[config.mk]
export PLATFORM = ihp-sg13g2
export DESIGN_NAME = reg_bank_arbiter
export DESIGN_NICKNAME = d
export VERILOG_FILES = /design/src/rtl/reg_bank_arbiter_pkg.sv /design/src/rtl/rr_picker.sv /design/src/rtl/reg_bank_arbiter.sv
export SDC_FILE = /design/constraint.sdc
export NUM_CORES = 1
export LEC_CHECK = 0
export BUFFER_PORTS_ARGS = -buffer_cell sg13g2_buf_2
export CAP_MARGIN = 20
export CELL_PAD_IN_SITES_DETAIL_PLACEMENT = 1
export CELL_PAD_IN_SITES_GLOBAL_PLACEMENT = 1
export CORE_MARGIN = 20
export CORE_UTILIZATION = 40
export DETAILED_ROUTE_END_ITERATION = 6
export HOLD_SLACK_MARGIN = 0.08
export PLACE_DENSITY = 0.83
export RECOVER_POWER = 100
export SLEW_MARGIN = 15
export SYNTH_ARGS = -nofsm -noshare
export SYNTH_HDL_FRONTEND = slang
export SYNTH_SLANG_ARGS = --single-unit
[constraint.sdc]
create_clock -name CLK -period 3.1 [get_ports CLK]
set_input_delay 0.62 -clock CLK [delete_from_list [all_inputs] [get_ports CLK]]
set_output_delay 0.62 -clock CLK [all_outputs]
set_load 0.01 [all_outputs]
[src/rtl/reg_bank_arbiter_pkg.sv]
// Shared types and the round-robin search helper for reg_bank_arbiter and rr_picker.
package reg_bank_arbiter_pkg;

  localparam int unsigned MAX_NREQ = 8;
  localparam int unsigned MAX_IW   = 3;

  typedef enum logic {IDLE, WRITE} arb_state_t;

  // First set bit of req at or after ptr, wrapping modulo nreq (nreq <= MAX_NREQ).
  function automatic logic [MAX_IW-1:0] rr_index(input logic [MAX_NREQ-1:0] req,
                                                 input logic [MAX_IW-1:0]   ptr,
                                                 input int unsigned         nreq);
    logic [MAX_IW-1:0] idx;
    logic              found;
    logic [31:0]       k;
    idx   = '0;
    found = 1'b0;
    for (int unsigned i = 0; i < MAX_NREQ; i++) begin
      if (i < nreq && !found) begin
        k = (32'(ptr) + i) % nreq;
        if (req[k[MAX_IW-1:0]]) begin
          idx   = k[MAX_IW-1:0];
          found = 1'b1;
        end
      end
    end
    return idx;
  endfunction

endpackage

[src/rtl/rr_picker.sv]
// Combinational round-robin priority picker: first requester at or after ptr wins.
module rr_picker
  import reg_bank_arbiter_pkg::*;
#(
  parameter  int NREQ = 4,
  localparam int IW   = $clog2(NREQ)
) (
  input  logic [NREQ-1:0] req,
  input  logic [IW-1:0]   ptr,
  output logic [IW-1:0]   idx,
  output logic            valid
);

  logic [MAX_NREQ-1:0] req_pad;

  assign req_pad = MAX_NREQ'(req);
  assign idx     = IW'(rr_index(req_pad, MAX_IW'(ptr), NREQ));
  assign valid   = |req;

endmodule

[src/rtl/reg_bank_arbiter.sv]
// Round-robin write arbiter/sequencer for a CE-gated register bank.
// Optional grant hold via `define REG_ARB_LOCK_EN.
module reg_bank_arbiter
  import reg_bank_arbiter_pkg::*;
#(
  parameter  int NREQ  = 4,
  parameter  int WIDTH = 8,
  parameter  int DEPTH = 4,
  localparam int AW    = (DEPTH > 1) ? $clog2(DEPTH) : 1,
  localparam int IW    = $clog2(NREQ)
) (
  input  logic                  CLK,
  input  logic                  RST,
  input  logic [NREQ-1:0]       REQ,
  input  logic [NREQ*AW-1:0]    ADDR,
  input  logic [NREQ*WIDTH-1:0] WDATA,
  input  logic [NREQ-1:0]       LOCK,
  output logic [NREQ-1:0]       ACK,
  output logic                  ERR,
  output logic [IW-1:0]         GNT_ID,
  output logic                  BUSY,
  output logic [WIDTH-1:0]      REG_D,
  output logic [DEPTH-1:0]      REG_CE
);

  arb_state_t       state_q, state_d;
  logic [IW-1:0]    ptr_q, ptr_d, gnt_q, gnt_d;
  logic [NREQ-1:0]  ack_q, ack_d;
  logic [DEPTH-1:0] ce_q, ce_d;
  logic [WIDTH-1:0] d_q, d_d;
  logic             err_q, err_d, busy_q, busy_d;

  logic [NREQ-1:0]  pick_req;
  logic [IW-1:0]    pick_ptr, pick_idx;
  logic             pick_vld;
  logic [AW-1:0]    win_addr;

  function automatic logic [IW-1:0] inc_ptr(input logic [IW-1:0] p);
    return (p == IW'(NREQ - 1)) ? '0 : p + 1'b1;
  endfunction

`ifdef REG_ARB_LOCK_EN
  logic lock_q, lock_d;
`else
  logic unused_lock;
  assign unused_lock = ^LOCK;
`endif

  rr_picker #(.NREQ(NREQ)) u_pick (
    .req   (pick_req),
    .ptr   (pick_ptr),
    .idx   (pick_idx),
    .valid (pick_vld)
  );

  // While locked, only the holder may win; once it lets go, search resumes just past it.
  always_comb begin
    pick_req = REQ;
    pick_ptr = ptr_q;
`ifdef REG_ARB_LOCK_EN
    if (lock_q) begin
      if (REQ[gnt_q]) pick_req = NREQ'(1) << gnt_q;
      else            pick_ptr = inc_ptr(gnt_q);
    end
`endif
    win_addr = ADDR[pick_idx*AW +: AW];
  end

  // Outputs are computed here and registered, so they appear during the WRITE cycle.
  always_comb begin
    state_d = state_q;
    ptr_d   = ptr_q;
    gnt_d   = gnt_q;
    ack_d   = '0;
    ce_d    = '0;
    d_d     = d_q;
    err_d   = 1'b0;
    busy_d  = 1'b0;
`ifdef REG_ARB_LOCK_EN
    lock_d  = lock_q;
`endif
    case (state_q)
      IDLE: begin
`ifdef REG_ARB_LOCK_EN
        if (lock_q && !REQ[gnt_q]) begin
          lock_d = 1'b0;
          ptr_d  = inc_ptr(gnt_q);
        end
`endif
        if (pick_vld) begin
          state_d = WRITE;
          gnt_d   = pick_idx;
          d_d     = WDATA[pick_idx*WIDTH +: WIDTH];
          ack_d   = NREQ'(1) << pick_idx;
          busy_d  = 1'b1;
          if (32'(win_addr) < DEPTH) ce_d = DEPTH'(1) << win_addr;
          else                       err_d = 1'b1;
        end
      end
      WRITE: begin
        state_d = IDLE;
`ifdef REG_ARB_LOCK_EN
        if (LOCK[gnt_q]) begin
          lock_d = 1'b1;
        end else begin
          lock_d = 1'b0;
          ptr_d  = inc_ptr(gnt_q);
        end
`else
        ptr_d = inc_ptr(gnt_q);
`endif
      end
      default: state_d = IDLE;
    endcase
  end

  always_ff @(posedge CLK) begin
    if (RST) begin
      state_q <= IDLE;
      ptr_q   <= '0;
      gnt_q   <= '0;
      ack_q   <= '0;
      ce_q    <= '0;
      d_q     <= '0;
      err_q   <= 1'b0;
      busy_q  <= 1'b0;
`ifdef REG_ARB_LOCK_EN
      lock_q  <= 1'b0;
`endif
    end else begin
      state_q <= state_d;
      ptr_q   <= ptr_d;
      gnt_q   <= gnt_d;
      ack_q   <= ack_d;
      ce_q    <= ce_d;
      d_q     <= d_d;
      err_q   <= err_d;
      busy_q  <= busy_d;
`ifdef REG_ARB_LOCK_EN
      lock_q  <= lock_d;
`endif
    end
  end

  assign ACK    = ack_q;
  assign ERR    = err_q;
  assign GNT_ID = gnt_q;
  assign BUSY   = busy_q;
  assign REG_D  = d_q;
  assign REG_CE = ce_q;

endmodule

---- Word level (Yosys, flattened, before mapping) ----
Index checks and enable logic that the tools add are counted.
word-level totals
  flip-flop bits (word level) ............. 22
  bits in read-only memories .............. 0
  output and inout port bits .............. 20
  latch bits .............................. 0
  input bits .............................. 50
  word-level logic and storage cells ...... 49
  memories kept ........................... 0
  RAM bits ................................ 0
operators by class
  equality and inequality tests ........... 1
  multiplexer cells ....................... 23
  $mul .................................... 0
  div/mod/pow operators ................... 0
  shift-type cells ........................ 4
  bitwise logic cells ..................... 2
  reduce and logical (&&, ||, !) cells .... 4
  magnitude comparators ................... 4
  $add $sub $neg .......................... 4
operator list
  kind                                                                  number
  32-bit by 6-bit variable part select with 8-bit output                1
  2-bit by 4-bit < comparator with 1-bit output, second input constant  4
  2-bit two-way mux                                                     8
  1-bit two-way mux                                                     10
  1-bit binary-select mux with 2-bit select                             4
  8-bit by 4-bit variable part select with 2-bit output                 1
  1-bit by 2-bit left shift with 4-bit output, first input constant     2
  2-bit by 1-bit adder with 2-bit output, second input constant         2
  2-bit adder, second input constant                                    2
  4-bit OR reduction                                                    1
  3-bit OR reduction                                                    1
  2-bit equality test, second input constant                            1
  1-bit inverter                                                        2
  1-bit one-hot mux with 2 select lines                                 1
  2-bit AND reduction                                                   1
  2-bit OR reduction                                                    1

---- Longest topological paths before layout ----
  depth after elaboration ................. 11
  mapped depth ............................ 7
  depth with buffers taken out ............ 5

---- Hierarchy ----
A second synthesis with hierarchy kept.
unflattened totals
  cells, all modules ...................... 106
  area total of the unflattened synthesis .. 2,139.2 µm²
by module, submodules not included
  module            cells an instance  instances  area an instance (µm²)  sequential area each (µm²)
  reg_bank_arbiter  93                 1          2,008.5                 1,028.8
  rr_picker         13                 1          130.6                   0.0

---- Least setup slack after synthesis ----
OpenSTA, ideal clock, no wires.
  kind .................................... input port to flip-flop
  from .................................... input port REQ[0]
  to ...................................... register d_q[2] (netlist: REG_D[2])
  path slack .............................. 1.587 ns
  cell stages on the path ................. 6
  arrival time ............................ 1.394 ns
  cells stage by stage .................... mux2_1 -> a221oi_1 -> buf_2 -> buf_16 -> mux4_1 -> a21o_1
on the way
  word-level cells in the longest chain between the ends .. 10
  elaborated cells between the ends (all ways) .. 23
RTL lines
  element                                                 RTL line                    text
  start: declaration                                      reg_bank_arbiter.sv:14      input logic [NREQ-1:0] REQ,
  1-bit binary-select mux with 2-bit select               reg_bank_arbiter_pkg.sv:21  if (req[k[MAX_IW-1:0]]) begin
  1-bit two-way mux (implied by the code)                 reg_bank_arbiter_pkg.sv:21
  2-bit two-way mux (2 in series)                         reg_bank_arbiter_pkg.sv:21
  2-bit two-way mux                                       reg_bank_arbiter_pkg.sv:19  if (i < nreq && !found) begin
  2-bit two-way mux                                       reg_bank_arbiter_pkg.sv:21
  2-bit two-way mux                                       reg_bank_arbiter_pkg.sv:19
  2-bit two-way mux                                       reg_bank_arbiter_pkg.sv:21
  2-bit two-way mux                                       reg_bank_arbiter_pkg.sv:19
  32-bit by 6-bit variable part select with 8-bit output  reg_bank_arbiter.sv:93      d_d = WDATA[pick_idx*WIDTH +: WIDTH];
  end signal: assignment                                  reg_bank_arbiter.sv:124     d_q <= '0;
  end signal: assignment                                  reg_bank_arbiter.sv:136     d_q <= d_d;
  end: declaration                                        reg_bank_arbiter.sv:30      logic [WIDTH-1:0] d_q, d_d;
Parallel ways exist; a longest one is shown, timed or not. The select of a mux whose other input is x is not followed.
A chain may end at the register's enable or synchronous reset.

---- Worst setup path after layout ----
  from .................................... input port REQ[2]
  to ...................................... register d_q[1] (netlist: REG_D[1])
Same word-level chain as after synthesis.

==> metrics <==
reg2reg start=pick_ptr[1]$_SDFFE_PP0P_; Critical Path Max Stage Delay=roughly 0.44 ns; critical path type=input port to flip-flop; Crit-path slowest cell=a221oi_1; Worst Tran Pin Value=between 0.5 and 0.6 ns; hold buffers post-CTS=0; core area=slightly below 6000 µm²; Leakage=161 nW; die area=14,100 µm²; Port Buffers=64; crit path time final=1.99 ns; Synth cell types=29; Req. time, crit path=around 3.2 ns; top-level port count=70; share of layout cells above drive strength 1=between 20% and 30%; HPWL after detailed placement=roughly 5200 µm; final slew viol count=0; Final ANT Viol Nets=0; antenna diode count=0; first-pass GRT wire length=slightly above 9000 µm; cts bufs inserted=5; hold depth=2; CP dominant cell by count=buf_1; fmax=503 MHz; GRT overflow=0; post-route setup TNS=0 ns; pwr dens=between 200 and 250 nW/µm²; # fillers=448; crit share post-route=roughly 64%; min-delay src=GNT_ID[1]$_SDFFE_PP0P_; FF-to-FF End=REG_D[1]$_SDFFE_PP0P_; status=completed; CTS-repair resized insts=0; unrepaired setup endpoints after global routing=false; vias in the first global route=between 1k and 1.5k; Cells after Synth=135; Clock transition at path regs=about 0.040 ns; max cap viols=0; postcts setup bufs=0; Final setup viols=0; Iter 0 DRT Violations=99; sequential fraction of the synthesis area=41.5%; Clock Latency Late Sink=0.20 ns; CTS sink count=21; Vias=1,192; final wirelength=6100 µm; post-layout util=roughly 53%; Die Wd=119 µm; CP arrival=2.04 ns; mapped cell area=2480 µm²; final hold vios=0; Residual DRC=0; Crit Path Max Fanout=7; CTS Buffer Depth=2; Reg2Reg Depth=6; Hold Path Class=flip-flop to flip-flop; CP Launch Type=input port; routed length per instance=27.2 µm; worst vdd ir=1560 µV; Via density=5.32; PnR worst setup slack=1.11 ns; Seq cells post-synth=21; Root Driver=buf_4; Hold EP=GNT_ID[1]$_SDFFE_PP0P_; CTS tree=built; Slew headroom=just under 80%; largest net degree at the start of global routing=9; RD Place Congestion=0.606; initial antenna violation count=0; all-layer global routing usage=~6%; die height=119 µm; Final #Nets=273; H-tree depth=2; Synth Warn #=1; CP Cell Sequence=buf_1, mux2_1, a221oi_1, buf_1, buf_1, mux2_1, a221oi_1; drt first pass iters=4; Area Growth Syn to Fin=26.0%; row count=20; average size of a mapped cell=18.4 µm²; Worst R2R Setup Slack=~1.3 ns; Post-Route Skew=0.00402 ns; tap cells=0; Initial Util=a little over two fifths; Crit. End Element=flip-flop; max-fanout violation count=0; pre-CTS setup slack=0.920 ns
## cell usage in the layout, fill, tap and decap left out
master and n:
o21ai_1 5, and2_1 7, nor2_2 2, a21oi_1 10, dfrbpq_1 21, buf_1 29
nor2_1 4, buf_2 43, a22oi_1 2, or2_1 2, or4_1 4, mux4_1 8
buf_4 5, nor2b_1 1, a21o_1 6, tielo 1, mux2_1 10, tiehi 21
and3_1 1, inv_1 21, xnor2_1 1, nand2_1 4, nand2b_1 1, nor3_1 9
nor4_1 2, a221oi_1 4
## power by group
part           switching (W)  internal [W]
Sequential        0.00000901      0.000398
Combinational      0.0000680     0.0000752
Clock              0.0000673     0.0000624
## through the flow
stage | cells | hold slack [ns] | cell area, µm² | total power [W]
finish | 224 | 0.341 | 3120 | 0.000680
global route | 224 | 0.362 | 3120 | 0.000709
CTS | 224 | 0.344 | 3170 | 0.000691
detailed placement | 216 | 0.331 | 3080 | 0.000560
global placement | 216 | 0.312 | 3080 | 0.000553
floorplan | 155 | 0.320 | 2620 | 0.000517
## routing by layer
layer   vias to the layer above  GRT usage (%)  wire [µm]
Metal1                      650              -          -
Metal2                      526           16.4       3420
Metal3                       16           8.87       2570
Metal4                        0          0.204        112
Metal5                        -              0          0
## sequential cells by signal (all words and copies together) (netlist names)
signal,cells
REG_CE,4
REG_D,8
pick_ptr,2
BUSY,1
GNT_ID,2
ACK,4
## final cells by class
type	instances	area (µm²)	share of cell area [%]
flip-flops and latches	21	1030	32.9
inverters	18	98.0	3.14
repair buffers	72	601	19.2
multi-input cells	83	1150	36.7
clock inverters	3	16.3	0.523
clock buffers	5	72.6	2.32
tie cells	22	160	5.11
## how the worst max path moves through the flow
stage / cells after the start / startpoint / end / slack, ns
after floorplan: 6 / REQ[0] / REG_D[2]$_SDFFE_PP0P_ / 1.59
after global placement: 7 / REQ[2] / REG_D[1]$_SDFFE_PP0P_ / 0.96
after detailed placement: 7 / REQ[2] / REG_D[1]$_SDFFE_PP0P_ / 0.92
after CTS: 7 / REQ[2] / REG_D[1]$_SDFFE_PP0P_ / 1.13
after global routing: 7 / REQ[2] / REG_D[1]$_SDFFE_PP0P_ / 1.03
final: 7 / REQ[2] / REG_D[1]$_SDFFE_PP0P_ / 1.11
## Yosys cell counts
library cell | instances | area, µm²
a21o_1 | 6 | 76.2
a21oi_1 | 10 | 90.7
a221oi_1 | 4 | 58.1
a22oi_1 | 2 | 21.7
and2_1 | 7 | 63.5
and3_1 | 1 | 12.7
buf_1 | 1 | 7.26
buf_16 | 1 | 45.4
buf_2 | 4 | 36.3
buf_4 | 3 | 43.5
buf_8 | 2 | 47.2
dfrbpq_1 | 21 | 1030
inv_1 | 18 | 98.0
mux2_1 | 10 | 181
mux4_1 | 8 | 305
nand2_1 | 4 | 29.0
nand2b_1 | 1 | 9.07
nor2_1 | 4 | 29.0
nor2_2 | 2 | 21.8
nor2b_1 | 1 | 9.07
nor3_1 | 9 | 81.6
nor4_1 | 1 | 10.9
nor4_2 | 1 | 21.8
o21ai_1 | 5 | 45.4
or2_1 | 2 | 18.1
or4_1 | 4 | 58.1
tiehi | 1 | 7.26
tielo | 1 | 7.26
xnor2_1 | 1 | 14.5
## kinds of logic after synthesis
group,count (synthesis),share of synthesized area [%]
flip-flops,21,41.5
XOR/XNOR,1,0.586
multiplexers,18,19.6
AND/OR/NAND/NOR,37,14.7
AO/OA/AOI/OAI,27,11.8
buffers and inverters,29,11.2
other,2,0.586
## worst max-delay path, delay by kind of cell
kind	cells	cell delay [ns]
buffers and inverters	3	0.51
muxes	2	0.32
AOI/OAI and AO/OA	2	0.59
Note: power is estimated with default switching activity, not from simulation.
